**src/rtl/filt_pkg.sv**
```systemverilog
// Shared types and constants for the frame sequencer between the UART and the image filter.
package filt_pkg;

    typedef enum logic [2:0] {
        ST_IDLE   = 3'd0,
        ST_HDR    = 3'd1,
        ST_CHK    = 3'd2,
        ST_ACK    = 3'd3,
        ST_STREAM = 3'd4,
        ST_DRAIN  = 3'd5,
        ST_ERR    = 3'd6
    } seq_state_t;

    localparam logic [7:0] SYNC_BYTE = 8'hA5;
    localparam logic [7:0] ACK_BYTE  = 8'h5A;
    localparam logic [7:0] ERR_BYTE  = 8'hEE;

    localparam int DIM_W = 10;
    localparam int CNT_W = 20;

    // A dimension is unusable when it is zero or larger than the limit.
    function automatic logic dim_bad(input logic [15:0] dim, input int max_dim);
        return (dim == 16'd0) || (dim > 16'(max_dim));
    endfunction

endpackage

```
**src/rtl/filt_frame_seq_hdr_parser.sv**
```systemverilog
// Collects the four header bytes into W and H and range-checks them
// during the single check cycle.
module hdr_parser
    import filt_pkg::*;
#(
    parameter int MAX_DIM = 640
) (
    input  logic             clk,
    input  logic             rst,
    input  logic             en,
    input  logic             byte_valid,
    input  logic [7:0]       byte_data,
    input  logic             chk,
    output logic             done,
    output logic             ok,
    output logic             bad,
    output logic [DIM_W-1:0] w_lo,
    output logic [DIM_W-1:0] h_lo
);

    logic [1:0]  idx;
    logic [15:0] w;
    logic [15:0] h;
    logic        range_bad;

    // Byte index and big-endian W/H assembly; the index rewinds outside HDR.
    always_ff @(posedge clk or posedge rst) begin
        if (rst) begin
            idx <= 2'd0;
            w   <= 16'd0;
            h   <= 16'd0;
        end else if (!en) begin
            idx <= 2'd0;
        end else if (byte_valid) begin
            case (idx)
                2'd0:    w[15:8] <= byte_data;
                2'd1:    w[7:0]  <= byte_data;
                2'd2:    h[15:8] <= byte_data;
                2'd3:    h[7:0]  <= byte_data;
                default: w       <= w;
            endcase
            idx <= idx + 2'd1;
        end else begin
            idx <= idx;
        end
    end

    assign range_bad = dim_bad(w, MAX_DIM) || dim_bad(h, MAX_DIM);
    assign done      = en && byte_valid && (idx == 2'd3);
    assign ok        = chk && !range_bad;
    assign bad       = chk && range_bad;
    assign w_lo      = w[DIM_W-1:0];
    assign h_lo      = h[DIM_W-1:0];

endmodule

```
**src/rtl/filt_frame_seq.sv**
```systemverilog
// Frame sequencer: parses the host header, streams pixels into the filter and
// returns the filtered bytes over UART TX behind a reply byte.
module filt_frame_seq
    import filt_pkg::*;
#(
    parameter int         MAX_DIM     = 640,
    parameter int         TIMEOUT_CYC = 2_000_000,
    parameter logic [7:0] SYNC_BYTE   = filt_pkg::SYNC_BYTE
) (
    input  logic             clk,
    input  logic             rst,
    input  logic [7:0]       rx_data,
    input  logic             rx_valid,
    output logic [7:0]       px_data,
    output logic             px_valid,
    input  logic             px_ready,
    input  logic [7:0]       fo_data,
    input  logic             fo_valid,
    output logic             fo_ready,
    output logic [7:0]       tx_data,
    output logic             tx_valid,
    input  logic             tx_ready,
    input  logic [3:0]       mode_sw,
    output logic [3:0]       cfg_mode,
    output logic [DIM_W-1:0] cfg_w,
    output logic [DIM_W-1:0] cfg_h,
    output logic             frame_start,
    output logic             busy,
    output logic             err_timeout,
    output logic             err_overrun,
    output logic             err_dim,
    output logic [15:0]      frame_cnt,
    output logic [2:0]       state_dbg
);

    localparam int TW = $clog2(TIMEOUT_CYC + 1);

    seq_state_t       state;
    seq_state_t       state_nx;
    logic [7:0]       hold;
    logic             hold_full;
    logic [CNT_W-1:0] total;
    logic [CNT_W-1:0] in_cnt;
    logic [CNT_W-1:0] out_cnt;
    logic [TW-1:0]    tmo_cnt;
    logic             hdr_done;
    logic             hdr_ok;
    logic             hdr_bad;
    logic [DIM_W-1:0] hdr_w;
    logic [DIM_W-1:0] hdr_h;
    logic             px_hs;
    logic             tx_hs;
    logic             out_open;
    logic             overrun;
    logic             timed;
    logic             tmo_hit;
    logic             frame_done;

    hdr_parser #(.MAX_DIM(MAX_DIM)) u_hdr (
        .clk        (clk),
        .rst        (rst),
        .en         (state == ST_HDR),
        .byte_valid (rx_valid),
        .byte_data  (rx_data),
        .chk        (state == ST_CHK),
        .done       (hdr_done),
        .ok         (hdr_ok),
        .bad        (hdr_bad),
        .w_lo       (hdr_w),
        .h_lo       (hdr_h)
    );

    // Output path stops once the frame's byte count has been returned.
    assign out_open = (out_cnt != total);

    // Per-state handshake outputs toward the filter and the UART.
    always_comb begin
        px_valid = 1'b0;
        tx_valid = 1'b0;
        tx_data  = 8'h00;
        fo_ready = 1'b0;
        case (state)
            ST_ACK: begin
                tx_valid = 1'b1;
                tx_data  = ACK_BYTE;
            end
            ST_STREAM: begin
                px_valid = hold_full;
                tx_valid = fo_valid && out_open;
                tx_data  = fo_data;
                fo_ready = tx_ready && out_open;
            end
            ST_DRAIN: begin
                tx_valid = fo_valid && out_open;
                tx_data  = fo_data;
                fo_ready = tx_ready && out_open;
            end
            ST_ERR: begin
                fo_ready = 1'b1;
                tx_valid = 1'b1;
                tx_data  = ERR_BYTE;
            end
            default: begin
                tx_data = 8'h00;
            end
        endcase
    end

    assign px_hs   = px_valid && px_ready;
    assign tx_hs   = tx_valid && tx_ready;
    assign overrun = (state == ST_STREAM) && rx_valid && hold_full && !px_hs;
    assign timed   = (state == ST_HDR) || (state == ST_ACK) ||
                     (state == ST_STREAM) || (state == ST_DRAIN);
    assign tmo_hit = timed && !(rx_valid || px_hs || tx_hs) &&
                     (tmo_cnt == TW'(TIMEOUT_CYC - 1));

    // Next-state selection.
    always_comb begin
        state_nx = state;
        case (state)
            ST_IDLE: begin
                if (rx_valid && (rx_data == SYNC_BYTE)) state_nx = ST_HDR;
                else                                    state_nx = ST_IDLE;
            end
            ST_HDR: begin
                if (tmo_hit)       state_nx = ST_ERR;
                else if (hdr_done) state_nx = ST_CHK;
                else               state_nx = ST_HDR;
            end
            ST_CHK: begin
                if (hdr_bad) state_nx = ST_ERR;
                else         state_nx = ST_ACK;
            end
            ST_ACK: begin
                if (tmo_hit)    state_nx = ST_ERR;
                else if (tx_hs) state_nx = ST_STREAM;
                else            state_nx = ST_ACK;
            end
            ST_STREAM: begin
                if (overrun || tmo_hit) state_nx = ST_ERR;
                else if (in_cnt == total) state_nx = out_open ? ST_DRAIN : ST_IDLE;
                else                      state_nx = ST_STREAM;
            end
            ST_DRAIN: begin
                if (tmo_hit)       state_nx = ST_ERR;
                else if (!out_open) state_nx = ST_IDLE;
                else               state_nx = ST_DRAIN;
            end
            ST_ERR: begin
                if (tx_hs) state_nx = ST_IDLE;
                else       state_nx = ST_ERR;
            end
            default: state_nx = ST_IDLE;
        endcase
    end

    assign frame_done = ((state == ST_STREAM) || (state == ST_DRAIN)) && (state_nx == ST_IDLE);

    // State register.
    always_ff @(posedge clk or posedge rst) begin
        if (rst) state <= ST_IDLE;
        else     state <= state_nx;
    end

    // One-byte holding register between the UART and the filter.
    always_ff @(posedge clk or posedge rst) begin
        if (rst) begin
            hold      <= 8'h00;
            hold_full <= 1'b0;
        end else begin
            case (state)
                ST_ACK: begin
                    if (rx_valid) begin
                        hold      <= rx_data;
                        hold_full <= 1'b1;
                    end else begin
                        hold_full <= hold_full;
                    end
                end
                ST_STREAM: begin
                    if (rx_valid && (!hold_full || px_hs)) begin
                        hold      <= rx_data;
                        hold_full <= 1'b1;
                    end else if (px_hs) begin
                        hold_full <= 1'b0;
                    end else begin
                        hold_full <= hold_full;
                    end
                end
                default: hold_full <= 1'b0;
            endcase
        end
    end

    // Frame configuration and pixel counters, loaded during the check cycle.
    always_ff @(posedge clk or posedge rst) begin
        if (rst) begin
            cfg_mode    <= 4'd0;
            cfg_w       <= {DIM_W{1'b0}};
            cfg_h       <= {DIM_W{1'b0}};
            total       <= {CNT_W{1'b0}};
            in_cnt      <= {CNT_W{1'b0}};
            out_cnt     <= {CNT_W{1'b0}};
            frame_start <= 1'b0;
        end else begin
            frame_start <= hdr_ok;
            if (hdr_ok) begin
                cfg_mode <= mode_sw;
                cfg_w    <= hdr_w;
                cfg_h    <= hdr_h;
                total    <= CNT_W'(hdr_w) * CNT_W'(hdr_h);
            end else begin
                total <= total;
            end
            if (state == ST_CHK) begin
                in_cnt  <= {CNT_W{1'b0}};
                out_cnt <= {CNT_W{1'b0}};
            end else begin
                in_cnt  <= in_cnt + CNT_W'(px_hs);
                out_cnt <= out_cnt + CNT_W'(tx_hs && ((state == ST_STREAM) || (state == ST_DRAIN)));
            end
        end
    end

    // Inactivity counter; saturates so a stalled ERR reply cannot wrap it.
    always_ff @(posedge clk or posedge rst) begin
        if (rst)                                          tmo_cnt <= {TW{1'b0}};
        else if ((state == ST_IDLE) || rx_valid || px_hs || tx_hs) tmo_cnt <= {TW{1'b0}};
        else if (tmo_cnt != TW'(TIMEOUT_CYC))             tmo_cnt <= tmo_cnt + {{(TW-1){1'b0}}, 1'b1};
        else                                              tmo_cnt <= tmo_cnt;
    end

    // Sticky error flags and the completed-frame counter.
    always_ff @(posedge clk or posedge rst) begin
        if (rst) begin
            err_timeout <= 1'b0;
            err_overrun <= 1'b0;
            err_dim     <= 1'b0;
            frame_cnt   <= 16'd0;
        end else begin
            err_timeout <= err_timeout || tmo_hit;
            err_overrun <= err_overrun || overrun;
            err_dim     <= err_dim || hdr_bad;
            frame_cnt   <= frame_cnt + {15'd0, frame_done};
        end
    end

    assign px_data   = hold;
    assign busy      = (state != ST_IDLE);
    assign state_dbg = state;

endmodule

```
**config.mk**
```make
export PLATFORM = asap7
export DESIGN_NAME = filt_frame_seq
export DESIGN_NICKNAME = d
export VERILOG_FILES = /design/src/rtl/filt_pkg.sv /design/src/rtl/filt_frame_seq_hdr_parser.sv /design/src/rtl/filt_frame_seq.sv
export SDC_FILE = /design/constraint.sdc
export NUM_CORES = 1
export LEC_CHECK = 0
export BUFFER_PORTS_ARGS = -buffer_cell BUFx3_ASAP7_75t_R
export CAP_MARGIN = 10
export CORE_MARGIN = 1
export CORE_UTILIZATION = 40
export CORNER = TC
export CTS_BUF_LIST = BUFx8_ASAP7_75t_R
export CTS_CLUSTER_SIZE = 8
export DETAILED_ROUTE_END_ITERATION = 8
export SYNTH_ARGS = -nofsm -noshare
export SYNTH_HDL_FRONTEND = slang
export SYNTH_SLANG_ARGS = --single-unit
```
**constraint.sdc**
```tcl
# times in ps, capacitances in fF
create_clock -name clk -period 750 [get_ports clk]
set_input_delay 0 -clock clk [delete_from_list [all_inputs] [get_ports clk]]
set_output_delay 0 -clock clk [all_outputs]
set_load 1 [all_outputs]
```
**asap7_excerpts/config.mk**
```make
# Some lines of asap7/config.mk
# A value set with ?= is a default, which the design's own settings replace.
export DONT_USE_CELLS          = *x1p*_ASAP7* *xp*_ASAP7*
export DONT_USE_CELLS          += SDF* ICG*
export IO_PLACER_H             ?= M4
export IO_PLACER_V             ?= M5
export MIN_ROUTING_LAYER       ?= M2
export MIN_CLK_ROUTING_LAYER   ?= M4
export MAX_ROUTING_LAYER       ?= M7
```
**asap7_excerpts/tech.lef**
```lef
# Some lines of asap7/lef/asap7_tech_1x_201209.lef
LAYER M1
  TYPE ROUTING ;
  DIRECTION VERTICAL ;
  PITCH 0.036 ;
  WIDTH 0.018 ;
END M1
LAYER M2
  TYPE ROUTING ;
  DIRECTION HORIZONTAL ;
  WIDTH 0.018 ;
  PITCH 0.045 0.036 ;
END M2
LAYER M3
  TYPE ROUTING ;
  DIRECTION VERTICAL ;
  PITCH 0.036 ;
  WIDTH 0.018 ;
END M3
LAYER M4
  TYPE ROUTING ;
  DIRECTION HORIZONTAL ;
  PITCH 0.048 ;
  WIDTH 0.024 ;
END M4
LAYER M5
  TYPE ROUTING ;
  DIRECTION VERTICAL ;
  PITCH 0.048 ;
  WIDTH 0.024 ;
END M5
LAYER M6
  TYPE ROUTING ;
  DIRECTION HORIZONTAL ;
  PITCH 0.064 ;
  WIDTH 0.032 ;
END M6
LAYER M7
  TYPE ROUTING ;
  DIRECTION VERTICAL ;
  PITCH 0.064 ;
  WIDTH 0.032 ;
  TYPE ROUTING ;
  DIRECTION VERTICAL ;
END M7
# Some lines of asap7/lef/asap7sc7p5t_28_R_1x_220121a.lef
SITE asap7sc7p5t
  CLASS CORE ;
  SIZE 0.054 BY 0.270 ;
END asap7sc7p5t
```
**asap7_excerpts/setRC.tcl**
```tcl
# Some lines of asap7/setRC.tcl
# Resistance in kohm and capacitance in fF, per um of wire. Final timing uses extracted values instead.
set_layer_rc -layer M2 -resistance 4.62311E-02 -capacitance 1.84542E-01
set_layer_rc -layer M3 -resistance 3.63251E-02 -capacitance 1.53955E-01
set_layer_rc -layer M4 -resistance 2.03083E-02 -capacitance 1.89434E-01
set_layer_rc -layer M5 -resistance 1.93005E-02 -capacitance 1.71593E-01
set_layer_rc -layer M6 -resistance 1.18619E-02 -capacitance 1.76146E-01
set_layer_rc -layer M7 -resistance 1.25311E-02 -capacitance 1.47030E-01
set_wire_rc -signal -resistance 3.23151E-02 -capacitance 1.73323E-01
set_wire_rc -clock -resistance 5.13971E-02 -capacitance 1.44549E-01
```
**asap7_excerpts/cells.lib**
```liberty
/* Parts of the Liberty data used for synthesis and timing (excerpt, values as in the source). It
   holds, for a selection of cell families, the type with the most instances after synthesis (run
   1). Some cells of the worst setup path after synthesis (run 1) are included. Delay tables are
   given for some arcs of that path, cut to the rows and columns near its slews and loads. Of an
   arc's conditions, only those that set its delay on the path are kept. All files have the units
   and conditions of the first. Other cells, attributes and tables are omitted. */
/* asap7/lib/NLDM/asap7sc7p5t_AO_RVT_TT_nldm_211120.lib.gz */
library (asap7sc7p5t_AO_RVT_TT_nldm_211120) {
  delay_model : table_lookup;
  capacitive_load_unit (1,ff);
  leakage_power_unit : "1pW";
  time_unit : "1ps";
  voltage_unit : "1V";
  nom_temperature : 25;
  nom_voltage : 0.7;
  operating_conditions (PVT_0P7V_25C) {
    process : 1;
    temperature : 25;
    voltage : 0.7;
  }
  lu_table_template (delay_template_7x7_x1) {
    variable_1 : input_net_transition;
    variable_2 : total_output_net_capacitance;
  }
  cell (AOI21x1_ASAP7_75t_R) {
    area : 0.11664;
    pin (Y) {
      direction : output;
      function : "(!A1 * !B) + (!A2 * !B)";
      timing () {
        related_pin : "A2";
        timing_sense : negative_unate;
        timing_type : combinational;
        cell_rise (delay_template_7x7_x1) {
          index_1 ("5, 10, 20, 40");
          index_2 ("0.36, 0.72");
          values ( \
            "8.81627, 10.2534", \
            "10.205, 11.6247", \
            "12.4691, 14.1163", \
            "15.6743, 17.6764" \
          );
        }
      }
    }
    pin (A1) {
      direction : input;
      capacitance : 1.11252;
      rise_capacitance : 1.09883;
      fall_capacitance : 1.11252;
    }
    pin (A2) {
      direction : input;
      capacitance : 0.963289;
      rise_capacitance : 0.963289;
      fall_capacitance : 0.962465;
    }
    pin (B) {
      direction : input;
      capacitance : 1.13437;
      rise_capacitance : 1.13437;
      fall_capacitance : 1.1324;
    }
  }
}
/* asap7/lib/NLDM/asap7sc7p5t_INVBUF_RVT_TT_nldm_220122.lib.gz */
library (asap7sc7p5t_INVBUF_RVT_TT_nldm_211120) {
  cell (INVx1_ASAP7_75t_R) {
    area : 0.04374;
    leakage_power () {
      value : 51.1588;
    }
    pin (Y) {
      direction : output;
      function : "!A";
    }
    pin (A) {
      direction : input;
      capacitance : 0.619928;
      rise_capacitance : 0.619928;
      fall_capacitance : 0.619647;
    }
  }
}
/* asap7/lib/NLDM/asap7sc7p5t_OA_RVT_TT_nldm_211120.lib.gz */
library (asap7sc7p5t_OA_RVT_TT_nldm_211120) {
  lu_table_template (delay_template_7x7_x1) {
    variable_1 : input_net_transition;
    variable_2 : total_output_net_capacitance;
  }
  cell (OAI22x1_ASAP7_75t_R) {
    area : 0.1458;
    pin (Y) {
      direction : output;
      function : "(!A1 * !A2) + (!B1 * !B2)";
      timing () {
        related_pin : "B1";
        timing_sense : negative_unate;
        timing_type : combinational;
        when : "(A1 * A2 * !B2)";
        cell_rise (delay_template_7x7_x1) {
          index_1 ("5, 10, 20");
          index_2 ("0.72, 1.44, 2.88, 5.76");
          values ( \
            "12.1589, 14.997, 20.6218, 31.7974", \
            "13.4976, 16.3431, 21.9972, 33.1611", \
            "16.0716, 18.9829, 24.6691, 35.9012" \
          );
        }
      }
    }
    pin (A1) {
      direction : input;
      capacitance : 1.07027;
      rise_capacitance : 1.05422;
      fall_capacitance : 1.07027;
    }
    pin (A2) {
      direction : input;
      capacitance : 1.2082;
      rise_capacitance : 1.2082;
      fall_capacitance : 1.20629;
    }
    pin (B1) {
      direction : input;
      capacitance : 0.978748;
      rise_capacitance : 0.977069;
      fall_capacitance : 0.978748;
    }
    pin (B2) {
      direction : input;
      capacitance : 1.12179;
      rise_capacitance : 1.12179;
      fall_capacitance : 1.1063;
    }
  }
}
/* asap7/lib/NLDM/asap7sc7p5t_SEQ_RVT_TT_nldm_220123.lib */
library (asap7sc7p5t_SEQ_RVT_TT_nldm_220123) {
  lu_table_template (delay_template_7x7) {
    variable_1 : input_net_transition;
    variable_2 : total_output_net_capacitance;
  }
  cell (DFFASRHQNx1_ASAP7_75t_R) {
    area : 0.37908;
    leakage_power () {
      value : 288.555;
    }
    pin (QN) {
      direction : output;
      function : "IQN";
      timing () {
        related_pin : "CLK";
        timing_sense : non_unate;
        timing_type : rising_edge;
        cell_rise (delay_template_7x7) {
          index_1 ("5, 10, 20");
          index_2 ("1.44, 2.88");
          values ( \
            "56.4726, 65.0016", \
            "58.1956, 66.7304", \
            "61.5683, 70.0939" \
          );
        }
      }
    }
    pin (CLK) {
      direction : input;
      capacitance : 0.462899;
      rise_capacitance : 0.462899;
      fall_capacitance : 0.461096;
    }
    pin (D) {
      direction : input;
      capacitance : 0.561679;
      rise_capacitance : 0.561679;
      fall_capacitance : 0.558755;
    }
    pin (RESETN) {
      direction : input;
      capacitance : 0.73979;
      rise_capacitance : 0.73979;
      fall_capacitance : 0.737324;
    }
    pin (SETN) {
      direction : input;
      capacitance : 1.07945;
      rise_capacitance : 1.07724;
      fall_capacitance : 1.07945;
    }
    ff (IQN,IQNN) {
      clear : "!SETN";
      clocked_on : "CLK";
      next_state : "!D";
      preset : "!RESETN";
    }
  }
}
/* asap7/lib/NLDM/asap7sc7p5t_SIMPLE_RVT_TT_nldm_211120.lib.gz */
library (asap7sc7p5t_SIMPLE_RVT_TT_nldm_211120) {
  lu_table_template (delay_template_7x7_x1) {
    variable_1 : input_net_transition;
    variable_2 : total_output_net_capacitance;
  }
  cell (FAx1_ASAP7_75t_R) {
    area : 0.20412;
    pin (CON) {
      direction : output;
      function : "(!A * !B) + (!A * !CI) + (!B * !CI)";
      timing () {
        related_pin : "B";
        timing_sense : negative_unate;
        timing_type : combinational;
        when : "(A * !CI)";
        cell_fall (delay_template_7x7_x1) {
          index_1 ("10, 20, 40");
          index_2 ("0.72, 1.44");
          values ( \
            "17.213, 21.5257", \
            "20.4718, 24.7767", \
            "26.1427, 31.0518" \
          );
        }
      }
    }
    pin (SN) {
      direction : output;
      function : "(A * B * !CI) + (A * !B * CI) + (!A * B * CI) + (!A * !B * !CI)";
    }
    pin (A) {
      direction : input;
      capacitance : 1.82696;
      rise_capacitance : 1.82329;
      fall_capacitance : 1.82696;
    }
    pin (B) {
      direction : input;
      capacitance : 1.99671;
      rise_capacitance : 1.99586;
      fall_capacitance : 1.99671;
    }
    pin (CI) {
      direction : input;
      capacitance : 1.49446;
      rise_capacitance : 1.4923;
      fall_capacitance : 1.49446;
    }
  }
  cell (NAND2x1_ASAP7_75t_R) {
    area : 0.08748;
    leakage_power () {
      value : 91.2355;
    }
    pin (Y) {
      direction : output;
      function : "(!A) + (!B)";
    }
    pin (A) {
      direction : input;
      capacitance : 0.990183;
      rise_capacitance : 0.990183;
      fall_capacitance : 0.953971;
    }
    pin (B) {
      direction : input;
      capacitance : 0.990331;
      rise_capacitance : 0.988843;
      fall_capacitance : 0.990331;
    }
  }
  cell (NOR2x1_ASAP7_75t_R) {
    area : 0.08748;
    leakage_power () {
      value : 82.0628;
    }
    pin (Y) {
      direction : output;
      function : "(!A * !B)";
      timing () {
        related_pin : "A";
        timing_sense : negative_unate;
        timing_type : combinational;
        cell_fall (delay_template_7x7_x1) {
          index_1 ("20, 40, 80");
          index_2 ("0.72, 1.44, 2.88");
          values ( \
            "13.661, 16.4268, 21.2972", \
            "18.1092, 21.9899, 28.065", \
            "24.4864, 29.4085, 37.7984" \
          );
        }
      }
    }
    pin (A) {
      direction : input;
      capacitance : 1.00136;
      rise_capacitance : 0.963743;
      fall_capacitance : 1.00136;
    }
    pin (B) {
      direction : input;
      capacitance : 1.01718;
      rise_capacitance : 1.01718;
      fall_capacitance : 1.01471;
    }
  }
  cell (OR5x1_ASAP7_75t_R) {
    area : 0.11664;
    pin (Y) {
      direction : output;
      function : "(A) + (B) + (C) + (D) + (E)";
      timing () {
        related_pin : "E";
        timing_sense : positive_unate;
        timing_type : combinational;
        cell_fall (delay_template_7x7_x1) {
          index_1 ("40, 80, 160");
          index_2 ("0.72, 1.44, 2.88");
          values ( \
            "51.6454, 56.1852, 63.4548", \
            "56.4926, 61.1164, 68.4875", \
            "62.7173, 67.5539, 75.1443" \
          );
        }
      }
    }
    pin (A) {
      direction : input;
      capacitance : 0.516661;
      rise_capacitance : 0.516661;
      fall_capacitance : 0.515297;
    }
    pin (B) {
      direction : input;
      capacitance : 0.469667;
      rise_capacitance : 0.458156;
      fall_capacitance : 0.469667;
    }
    pin (C) {
      direction : input;
      capacitance : 0.468006;
      rise_capacitance : 0.456165;
      fall_capacitance : 0.468006;
    }
    pin (D) {
      direction : input;
      capacitance : 0.468636;
      rise_capacitance : 0.457041;
      fall_capacitance : 0.468636;
    }
    pin (E) {
      direction : input;
      capacitance : 0.505944;
      rise_capacitance : 0.493509;
      fall_capacitance : 0.505944;
    }
  }
  cell (XNOR2x2_ASAP7_75t_R) {
    area : 0.16038;
    pin (Y) {
      direction : output;
      function : "(A * B) + (!A * !B)";
      timing () {
        related_pin : "A";
        timing_sense : negative_unate;
        timing_type : combinational;
        when : "!B";
        cell_fall (delay_template_7x7_x1) {
          index_1 ("5, 10, 20");
          index_2 ("1.44, 2.88");
          values ( \
            "33.7579, 37.3899", \
            "35.4331, 39.0641", \
            "38.5392, 42.1549" \
          );
        }
      }
    }
    pin (A) {
      direction : input;
      capacitance : 0.972655;
      rise_capacitance : 0.968393;
      fall_capacitance : 0.972655;
    }
    pin (B) {
      direction : input;
      capacitance : 0.940348;
      rise_capacitance : 0.940348;
      fall_capacitance : 0.83577;
    }
  }
}
```
* The excerpt's cells in the synthesized netlist (run 1)
Cells by type:
- DFFASRHQNx1 | count 171, total area 64.823 um^2
- INVx1 | count 170, total area 7.436 um^2
- NAND2x1 | count 122, total area 10.673 um^2
- NOR2x1 | count 111, total area 9.710 um^2
- XNOR2x2 | count 98, total area 15.717 um^2
- FAx1 | count 61, total area 12.451 um^2
- OR5x1 | count 20, total area 2.333 um^2
- AOI21x1 | count 10, total area 1.166 um^2
- OAI22x1 | count 1, total area 0.146 um^2
- types not in the excerpt (30) | count 571, total area 57.737 um^2
- all cells | count 1335, total area 182.192 um^2

* Cell delays on the worst setup path before layout (run 1)
OpenSTA, ideal clock, no wires.
Launch: path kind reg2reg, clock arrival at the launching flip-flop 0.0 ps
Arcs:
- DFFASRHQNx1 | pins CLK to QN, edges rise to rise, slew at the input 0.0 ps, load 2.24 fF, cell delay 59.5 ps
- BUFx2 | pins A to Y, edges rise to rise, slew at the input 33.5 ps, load 7.79 fF, cell delay 39.4 ps
- BUFx2 | pins A to Y, edges rise to rise, slew at the input 38.0 ps, load 8.09 fF, cell delay 41.2 ps
- NOR2x1 | pins A to Y, edges rise to fall, slew at the input 39.3 ps, load 2.00 fF, cell delay 24.1 ps
- FAx1 | pins B to SN, edges fall to fall, slew at the input 25.4 ps, load 3.89 fF, cell delay 102.4 ps
- OR5x1 | pins E to Y, edges fall to fall, slew at the input 81.0 ps, load 0.53 fF, cell delay 55.4 ps
- BUFx2 | pins A to Y, edges fall to fall, slew at the input 15.5 ps, load 4.33 fF, cell delay 27.8 ps
- NOR2x1 | pins B to Y, edges fall to rise, slew at the input 19.1 ps, load 1.82 fF, cell delay 17.1 ps
- FAx1 | pins A to SN, edges rise to fall, slew at the input 22.3 ps, load 1.70 fF, cell delay 61.4 ps
- INVx1 | pins A to Y, edges fall to rise, slew at the input 43.3 ps, load 2.00 fF, cell delay 24.3 ps
- FAx1 | pins B to CON, edges rise to fall, slew at the input 28.3 ps, load 0.62 fF, cell delay 22.2 ps
- INVx1 | pins A to Y, edges fall to rise, slew at the input 24.7 ps, load 1.49 fF, cell delay 16.8 ps
- FAx1 | pins CI to CON, edges rise to fall, slew at the input 19.5 ps, load 1.57 fF, cell delay 23.8 ps
- MAJx2 | pins A to Y, edges fall to fall, slew at the input 35.2 ps, load 1.85 fF, cell delay 36.2 ps
- OA221x2 | pins B2 to Y, edges fall to fall, slew at the input 14.2 ps, load 0.50 fF, cell delay 31.9 ps
- OA22x2 | pins B1 to Y, edges fall to fall, slew at the input 11.5 ps, load 1.95 fF, cell delay 29.1 ps
- OAI22x1 | pins B1 to Y, edges fall to rise, slew at the input 14.6 ps, load 2.55 fF, cell delay 21.9 ps
- AO221x1 | pins C to Y, edges rise to rise, slew at the input 34.4 ps, load 0.55 fF, cell delay 26.2 ps
- AND4x1 | pins B to Y, edges rise to rise, slew at the input 12.2 ps, load 2.57 fF, cell delay 39.2 ps
- AO32x1 | pins A1 to Y, edges rise to rise, slew at the input 30.3 ps, load 0.97 fF, cell delay 30.7 ps
- XNOR2x2 | pins A to Y, edges rise to fall, slew at the input 15.9 ps, load 0.96 fF, cell delay 36.1 ps
- AOI21x1 | pins A2 to Y, edges fall to rise, slew at the input 10.4 ps, load 0.56 fF, cell delay 11.1 ps
At the end point: arrival time 777.8 ps, data required time 726.9 ps, slack -50.9 ps

==> impl_metrics.py, run 1 <==
metrics = {
    "run_status": {
        "status": "complete, no violations",
    },
    "worst_setup_path": {
        "critPathMaxFanout": 5,
        "cp.required_ps": 794,
        "crit_type": "flop to flop",
        "worst_r2r_path_depth": 22,
        "crit_path_start": "u_hdr.h[3]",
        "cp-end-kind": "flop",
        "rr_startpoint": "u_hdr.h[3]",
        "rrSetupSlack_ps": 2,
        "arrival_ps": 792,
        "worstSetupStartpointType": "flop",
    },
    "synth": {
        "synth.yosys.warnings": 1,
        "synth_seq_cells": 171,
        "synth_cell_type_count": 39,
        "seq_area_frac_synth_pct": 35.6,
        "netlist_area_um2": 182,
        "syn_inst": 1335,
        "syn_area_per_cell_um2": 0.136,
    },
    "detailed_routing": {
        "vias": 12900,
        "ant_nets": 0,
        "m2_length_mm": 1.44,
        "wl_m4_um": 257,
        "avgViaCountPerCell": 6.89,
        "dr.pass1.iters": 4,
        "wl_per_cell_um": 2.03,
        "drc": 0,
        "wl_m3_mm": 2.01,
        "drt-initial-drc-count": 291,
        "finalWirelength_mm": 3.81,
    },
    "floorplan": {
        "std_cell_rows": 78,
        "dieWidth_um": 23.3,
        "die_area_um2": 545,
        "start_util_pct": 40.7,
        "coreArea_um2": 448,
        "die_y_um": 23.3,
        "io_pins": 93,
    },
    "global_routing": {
        "grt_pass1_vias": 11900,
        "grt_pass1_wl_mm": 6.07,
        "grtUsageTotal_pct": 8.75,
        "grt_overflow": 0,
        "grt_max_degree": 114,
    },
    "layout": {
        "drive_gt1_share_pct": 36.5,
        "design_area_um2": 217,
        "n_antenna_cell": 0,
        "fin_nets": 1789,
        "mostFrequentLayoutCells": "171 x DFFASRHQNx1, 171 x TIEHIx1, 170 x BUFx3, 169 x INVx1, 122 x NAND2x1",
        "finalNonFillerCells": 1871,
        "area_growth_pct": 19.2,
    },
    "power": {
        "powerDensity_nw_per_um2": 8690,
        "p_leak_nw": 173,
        "ir_worst_vdd_uv": 6870,
    },
    "placed_design": {
        "hpwl_mm": 2.80,
        "port_buffers": 92,
        "place_congestion": 0.554,
        "place_ws_ps": -28.9,
        "placed_cells": 1740,
        "place_area_um2": 203,
    },
    "clock_network": {
        "cts_tree": "built",
        "cts_inserted_buffers": 17,
        "clk_latency_ps": 74,
        "clk_pin_slew_worst_paths_ps": 21,
        "htreeDepth": 4,
        "cts_sinks": 171,
        "clockBufferDepth": 2,
        "cts_root_buf": "BUFx8",
    },
    "hold_path": {
        "hp-start": "px_ready",
        "hold_depth": 6,
        "hold_path_class": "primary input to flop",
    },
    "flow_run": {
        "cap_violations": 0,
    },
    "sta": {
        "setup_tns_ps": 0,
        "report.final.slew_viol_count": 0,
        "worstMarginPinSlew_ps": 239,
        "rsz0062_at_grt": "true",
        "finalHoldViolCount": 0,
        "slew_headroom_pct": 25.2,
        "fin_skew_ps": 10.8,
        "finalSetupViolations": 0,
        "clock.fmax_mhz": 1340,
        "fin_ws_ps": 1.80,
        "fin_crit_ps": 748,
        "fin_crit_sh_pct": 99.8,
    },
}
## logic make-up (layout without fill, tap and decap cells)
logic type               after synthesis  count (layout)  share of synthesized area [%]
AO/OA/AOI/OAI                        193             193                           12.0
XOR/XNOR                             129             129                           11.4
adder cells (fa/ha/maj)               71              71                           7.55
buffers and inverters                238             448                           6.84
flip-flops                           171             171                           35.6
other                                  1             171                         0.0240
AND/OR/NAND/NOR                      532             532                           26.7
## critical path, stage by stage, from the launching register on
cell	delay, ps
DFFASRHQNx1	74
BUFx3	28
NOR2x1	14
XNOR2x2	37
XNOR2x2	31
FAx1	48
BUFx3	25
BUFx3	24
NOR2x2	15
FAx1	63
INVx1	24
FAx1	21
INVx1	19
FAx1	31
MAJx2	39
OA221x2	33
OA22x2	30
OAI22x1	25
AO221x1	28
AND4x1	31
AO32x1	27
XNOR2x2	36
AOI21x1	11
## synth_stat cells
master       number  area share (%)
DFFASRHQNx1     171              36
INVx1           170             4.1
NAND2x1         122             5.9
NOR2x1          111             5.3
XNOR2x2          98             8.6
OA21x2           86             4.8
AND3x1           70             3.4
BUFx2            66             2.6
FAx1             61             6.8
OR3x1            55             2.6
OR2x2            54             2.6
AO21x1           42             2.0
AND2x2           36             1.7
XOR2x2           30             2.6
OR4x1            28             1.6
OAI21x1          21             1.3
OR5x1            20             1.3
AND4x1           19             1.1
AND5x1           11            0.70
AOI21x1          10            0.64
MAJx2            10            0.72
OA211x2           9            0.58
AO31x2            8             1.0
AO211x2           3            0.38
NAND3x1           3            0.26
NOR3x1            3            0.26
OA33x2            3            0.24
AO221x1           2            0.16
AO32x1            2            0.13
AOI22x1           2            0.16
AO33x2            1           0.080
BUFx6f            1           0.080
INVx3             1           0.040
OA221x2           1            0.13
OA22x2            1           0.080
OA31x2            1            0.12
OAI22x1           1           0.080
TIEHIx1           1           0.024
XNOR2x1           1           0.096
## repair_timing
action                     CTS  global route
hold endpoints to repair   113             0
hold buffers                61             0
pin swaps                   16            28
setup buffers               22            17
setup endpoints to repair    6             6
## metal layers
metal  global-route usage [%]  vias to the layer above  part of all wire [%]
M1                          -                     4784                     -
M2                       19.7                     7429                    38
M3                       18.5                      589                    53
M4                       2.36                       80                   6.8
M5                       2.03                        0                   2.4
M6                          0                        0                     0
M7                          0                        -                     0
## worst paths after layout
kind,endpoint
setup / recovery,total[17]
hold / removal,in_cnt[1]
setup reg to reg,total[17]
hold reg to reg,err_dim
max in group asynchronous,out_cnt[13]
min in group asynchronous,cfg_h[9]
## final cells by class
cell class	count	area (um^2)
fillers	2325	231
multi-input cells	925	105
inverters	171	7.55
clock buffers	17	2.97
well taps	156	4.55
clock inverters	15	3.05
repair buffers	245	21.5
flip-flops and latches	171	64.8
tie cells	171	7.48
## registers in the layout, indices dropped and copies added (netlist names), 2 cells and up
signal and flops:
cfg_h 10, cfg_mode 4, cfg_w 10, frame_cnt 16, in_cnt 20, out_cnt 20
px_data 8, state_dbg 3, tmo_cnt 21, total 20, u_hdr.h 16, u_hdr.idx 2
u_hdr.w 16
## where the power goes
| group | leakage, nW | internal (mW) | switching (mW) |
|---|---|---|---|
| clock network | 6.05 | 0.0900 | 0.117 |
| registers | 26.5 | 0.175 | 0.00763 |
| logic | 140 | 0.837 | 0.660 |
| total | 173 | 1.10 | 0.785 |
## per-stage QoR
step	power [mW]	hold WS (ps)	util [%]
2_1_floorplan	1.42	10.7	-
3_3_place_gp	1.56	25.9	45.3
3_5_place_dp	1.57	26.1	45.3
4_1_cts	1.81	0.290	48.1
5_1_grt	1.97	2.45	48.5
6_report	1.89	5.38	48.5
Note: power is estimated with default switching activity, not from simulation.
==> run 2: changes to the inputs <==
==> constraint.sdc (replaced) <==
# times in ps, capacitances in fF
create_clock -name clk -period 630 [get_ports clk]
set_input_delay 0 -clock clk [delete_from_list [all_inputs] [get_ports clk]]
set_output_delay 0 -clock clk [all_outputs]
set_load 1 [all_outputs]
==> run 2 against run 1 <==
Effect of this change:
- the flow now finishes with violations (setup timing)
- global-route usage is 0.22 points higher
- register-to-register slack worse by 96 ps
- largest cell class unchanged
- sequential power is 19% higher
- routed wire length is 2.4% higher
- sequential share of layout area is 0.51 points lower
- final cell count is 3.2% higher
- fmax is 3.3% higher
- critical path depth is 2 lower
==> impl_metrics.py, run 2 (same netlist as run 1, synthesis figures left out) <==
metrics = {
    "run_status": {
        "status": "finished, violations left",
        "violations": "setup timing",
    },
    "hold_path": {
        "hold_depth": 5,
        "hold_path_class": "primary input to flop",
    },
    "power": {
        "p_leak_nw": 179,
        "ir_worst_vdd_uv": 6970,
        "power.switching_mw": 0.951,
        "powerDensity_nw_per_um2": 11000,
        "sw_frac_of_total_pct": 39.2,
        "p_int_mw": 1.48,
        "power_frac_comb_pct": 81.1,
        "seqPwrFrac_pct": 9.0,
        "power_frac_clock_pct": 9.9,
    },
    "clock_network": {
        "clk_latency_ps": 70,
        "cts_tree": "built",
        "clockBufferDepth": 2,
        "htreeDepth": 4,
        "cts_root_buf": "BUFx8",
        "cts_inserted_buffers": 17,
        "cts_sinks": 171,
        "clk_pin_slew_worst_paths_ps": 19,
    },
    "detailed_routing": {
        "ant_nets": 0,
        "wl_m3_mm": 2.07,
        "m2_length_mm": 1.48,
        "wl_m4_um": 258,
        "avgViaCountPerCell": 6.76,
        "vias": 13000,
        "finalWirelength_mm": 3.90,
        "wl_per_cell_um": 2.02,
        "drt-initial-drc-count": 214,
        "drc": 0,
        "dr.pass1.iters": 4,
    },
    "worst_setup_path": {
        "cp.required_ps": 677,
        "critPathMaxFanout": 4,
        "cp-end-kind": "flop",
        "worstSetupStartpointType": "flop",
        "arrival_ps": 772,
        "crit_type": "flop to flop",
        "worst_r2r_path_depth": 20,
    },
    "floorplan": {
        "coreArea_um2": 448,
        "start_util_pct": 40.7,
        "dieWidth_um": 23.3,
        "std_cell_rows": 78,
        "die_y_um": 23.3,
        "io_pins": 93,
        "die_area_um2": 545,
    },
    "sta": {
        "finalSetupViolations": 11,
        "fin_skew_ps": 6.75,
        "worstMarginPinSlew_ps": 246,
        "clock.fmax_mhz": 1380,
        "slew_headroom_pct": 23.0,
        "finalHoldViolCount": 0,
        "rsz0062_at_grt": "true",
        "setup_tns_ps": -679,
        "report.final.slew_viol_count": 0,
        "whs_ps": 6.17,
        "fin_crit_ps": 725,
        "fin_crit_sh_pct": 115,
        "fin_ws_ps": -94.6,
    },
    "placed_design": {
        "hpwl_mm": 2.91,
        "place_congestion": 0.548,
        "placed_cells": 1819,
        "port_buffers": 92,
    },
    "layout": {
        "finalNonFillerCells": 1930,
        "drive_gt1_share_pct": 38.7,
        "mostFrequentLayoutCells": "233 x BUFx3, 171 x DFFASRHQNx1, 171 x TIEHIx1, 170 x INVx1, 122 x NAND2x1",
        "top_register": "tmo_cnt",
        "area_growth_pct": 21.3,
        "fin_nets": 1849,
        "n_antenna_cell": 0,
        "largest_register_ffs": 21,
        "final_common_cell": "BUFx3",
    },
    "global_routing": {
        "grtUsageTotal_pct": 8.97,
        "grt_max_degree": 107,
        "grt_overflow": 0,
        "grt_pass1_wl_mm": 6.16,
        "grt_pass1_vias": 12200,
    },
    "flow_run": {
        "cap_violations": 0,
    },
}
## run 2: changes by cell type in the layout (fill, tap and decap cells not counted), moves of 2 or more
cell          change
BUFx3            +63
BUFx6f            -4
CKINVDCx5p33      -2
CKINVDCx6p67      -3
INVx4             +3
INVx5             -4
INVx6             +3
NOR2x1            -2
NOR2x2            +2
## run 2: final timing paths
kind | startpoint | endpoint | slack, ps
worst max-delay path | u_hdr.w[4] | total[17] | -95
worst min-delay path | tx_ready | state_dbg[0] | 6
worst max register to register | u_hdr.w[4] | total[17] | -95
worst min register to register | err_dim | err_dim | 55
max in group asynchronous | rst | cfg_mode[2] | 492
min in group asynchronous | rst | u_hdr.h[5] | 8
## run 2: cell type report
class	instances	area (um^2)
timing repair buffer	305	26.6
tie	171	7.48
inverter	171	7.55
multi-input combinational	925	105
tap	156	4.55
sequential	171	64.8
fill	2370	227
clock inverter	12	1.33
clock buffer	19	3.32
## run 2: worst max-delay path: stages, from the launching register on
cell and delay, ps:
DFFASRHQNx1 75, BUFx3 33, NOR2x1 17, FAx1 43, INVx1 19, FAx1 59
XNOR2x2 48, XOR2x2 30, FAx1 57, BUFx3 25, INVx1 14, FAx1 25
MAJx2 37, OA221x2 32, OA22x2 29, OAI22x1 23, AO221x1 27, AND4x1 31
AO32x1 27, XNOR2x2 36, AOI21x1 11
## run 2: power groups by stage
stage	combinational [mW]	clock (mW)	sequential (mW)
after floorplan	1.47	0	0.222
after global placement	1.91	0	0.224
after detailed placement	1.93	0	0.224
after CTS	1.97	0.245	0.218
after global routing	2.06	0.256	0.218
final	1.97	0.241	0.218
## run 2: per-stage QoR
step	area (um^2)	util, %	setup WS, ps	total power [mW]
floorplan	191	-	-135	1.70
global placement	210	46.8	-116	2.13
detailed placement	210	46.8	-128	2.15
CTS	221	49.2	-95.4	2.43
global route	221	49.3	-126	2.54
finish	221	49.3	-94.6	2.43
## run 2: timing repair
item                                    4_1_cts  5_1_grt
pin swaps                                    34        9
endpoints found under the setup margin       11       12
hold buffers                                 61        0
endpoints found under the hold margin       120        0
setup buffers                                18        3
gates resized for setup                       6        0
cloned                                        0        0
## run 2: metal layers
layer,GRT usage (%),vias to the layer above,part of all wire [%]
M2,19.8,7499,38
M3,19.2,551,53
M4,2.62,84,6.6
M6,0,0,0
M5,2.04,0,2.2
M7,0,-,0
M1,-,4907,-
==> run 3: changes to the inputs <==
--- a/config.mk
+++ b/config.mk
@@ -8,7 +8,7 @@
 export BUFFER_PORTS_ARGS = -buffer_cell BUFx3_ASAP7_75t_R
 export CAP_MARGIN = 10
 export CORE_MARGIN = 1
-export CORE_UTILIZATION = 40
+export CORE_UTILIZATION = 25
 export CORNER = TC
 export CTS_BUF_LIST = BUFx8_ASAP7_75t_R
 export CTS_CLUSTER_SIZE = 8
==> constraint.sdc (replaced) <==
# times in ps, capacitances in fF
create_clock -name clk -period 940 [get_ports clk]
set_input_delay 0 -clock clk [delete_from_list [all_inputs] [get_ports clk]]
set_output_delay 0 -clock clk [all_outputs]
set_load 1 [all_outputs]
==> run 3 against run 2 <==
Effect of this change:
- the run now ends clean
- clock power is 28% lower
- sequential share of layout area is 1.1 points higher
- total power is 43% lower
- worst setup slack better by 160 ps
- fmax is 18% lower
- sequential cell count stayed put
- register-to-register slack better by 160 ps
- non-clock buffer count is 130 lower
- routed wire length is 1.1% higher
- first-iteration DRC count is 29% higher
- critical path depth is 1 lower
- critical endpoint unchanged
- largest power group unchanged
==> impl_metrics.py, run 3 (same netlist as run 1, synthesis figures left out) <==
metrics = {
    "layout": {
        "n_antenna_cell": 0,
        "finalNonFillerCells": 1893,
        "largest_register_ffs": 21,
        "drive_gt1_share_pct": 33.4,
        "fin_nets": 1719,
        "mostFrequentLayoutCells": "171 x DFFASRHQNx1, 171 x TIEHIx1, 170 x INVx1, 122 x NAND2x1, 112 x BUFx3",
        "area_growth_pct": 16.9,
        "top_register": "tmo_cnt",
    },
    "power": {
        "p_leak_nw": 163,
        "seqPwrFrac_pct": 10.6,
        "ir_worst_vdd_uv": 4190,
        "p_int_mw": 0.781,
        "power_frac_comb_pct": 77.0,
        "sw_frac_of_total_pct": 44.0,
        "powerDensity_nw_per_um2": 6540,
        "power.switching_mw": 0.612,
        "power_frac_clock_pct": 12.5,
    },
    "placed_design": {
        "hpwl_mm": 2.89,
        "port_buffers": 92,
        "placed_cells": 1800,
        "place_congestion": 0.551,
    },
    "run_status": {
        "status": "complete, no violations",
    },
    "detailed_routing": {
        "finalWirelength_mm": 3.94,
        "dr.pass1.iters": 4,
        "drt-initial-drc-count": 276,
        "ant_nets": 0,
        "drc": 0,
        "wl_m4_um": 263,
        "vias": 12600,
        "m2_length_mm": 1.52,
        "routed.top_layer": "M5",
        "avgViaCountPerCell": 6.67,
        "wl_per_cell_um": 2.08,
        "wl_m3_mm": 2.08,
    },
    "clock_network": {
        "clk_latency_ps": 74,
        "clockBufferDepth": 2,
        "cts-resized-gates": 0,
        "cts_setup_buffers": 0,
        "cts_inserted_buffers": 17,
        "clk_pin_slew_worst_paths_ps": 21,
        "cts_hold_buf": 61,
        "cts_root_buf": "BUFx8",
        "cts_tree": "built",
        "htreeDepth": 4,
        "cts_sinks": 171,
    },
    "worst_setup_path": {
        "cp-end-kind": "flop",
        "cp.required_ps": 992,
        "worstSetupStartpointType": "flop",
        "critPathMaxFanout": 14,
        "arrival_ps": 930,
        "crit_type": "flop to flop",
    },
    "sta": {
        "clock.fmax_mhz": 1140,
        "fin_crit_ps": 878,
        "fin_crit_sh_pct": 93.4,
        "setup_tns_ps": 0,
        "worstMarginPinSlew_ps": 245,
        "finalHoldViolCount": 0,
        "slew_headroom_pct": 23.5,
        "fin_skew_ps": 11.0,
        "report.final.slew_viol_count": 0,
        "rsz0062_at_grt": "false",
        "finalSetupViolations": 0,
    },
    "floorplan": {
        "start_util_pct": 25.3,
        "io_pins": 93,
        "dieWidth_um": 29.0,
        "coreArea_um2": 720,
        "std_cell_rows": 99,
        "die_area_um2": 841,
        "die_y_um": 29.0,
    },
    "global_routing": {
        "grt_pass1_vias": 11900,
        "grt_pass1_wl_mm": 6.20,
        "grtUsageTotal_pct": 5.77,
        "grt_max_degree": 112,
        "grt_overflow": 0,
    },
    "flow_run": {
        "cap_violations": 0,
    },
    "hold_path": {
        "hold_path_class": "primary input to flop",
    },
}
-- run 3: cell count changes in the layout (fill, tap and decap cells not counted), sizes merged --
cell,before,now
CKINVDC,1,9
INV,182,177
BUF,324,192
-- run 3: final cells by class --
cell class	instances	area, um^2
clock buffer	17	2.97
inverter	171	7.55
multi-input combinational	925	105
timing repair buffer	175	14.5
clock inverter	15	3.62
tie	171	7.48
sequential	171	64.8
tap	248	7.23
fill	3148	507
-- run 3: critical path, stage by stage (launching register included) --
cell	delay, ps
DFFASRHQNx1	119
NOR2x1	39
FAx1	29
INVx1	21
FAx1	152
NOR2x1	49
FAx1	75
INVx1	29
FAx1	24
INVx1	17
FAx1	26
MAJx2	38
OA221x2	33
OA22x2	31
OAI22x1	24
AO221x1	27
AND4x1	41
AO32x1	32
XNOR2x2	36
AOI21x1	11
-- run 3: metal layers --
| metal | vias to the layer above | GRT usage, % |
|---|---|---|
| M7 | - | 0 |
| M6 | 0 | 0 |
| M5 | 0 | 1.04 |
| M4 | 82 | 1.73 |
| M3 | 578 | 12.2 |
| M2 | 7311 | 13.1 |
| M1 | 4647 | - |
-- run 3: path summary, 6_finish.rpt --
kind                       depth (start not counted)     endpoint  slack (ps)   startpoint
max                                               19    total[17]          62   u_hdr.w[2]
min                                                5    in_cnt[0]           5     px_ready
max reg2reg                                       19    total[17]          62   u_hdr.w[2]
min reg2reg                                        1  err_overrun          55  err_overrun
max in group asynchronous                          7  tmo_cnt[12]         801          rst
min in group asynchronous                          6     cfg_w[9]           9          rst
-- run 3: through the flow --
step	power (mW)	util, %	setup slack [ps]	cell area, um^2	hold slack, ps
floorplan	1.13	-	139	190	10.7
global placement	1.21	28.1	72.6	202	26.0
detailed placement	1.22	28.1	61.8	202	26.0
CTS	1.40	29.6	63.1	213	1.88
global route	1.46	29.6	34.2	213	0.859
finish	1.39	29.6	61.6	213	4.58
-- run 3: power by group through the flow --
stage	Sequential (mW)	Combinational, mW	Clock [mW]
after CTS	0.147	1.07	0.178
after global placement	0.151	1.06	0
after detailed placement	0.151	1.07	0
after floorplan	0.148	0.985	0
final	0.147	1.07	0.174
after global routing	0.148	1.12	0.184
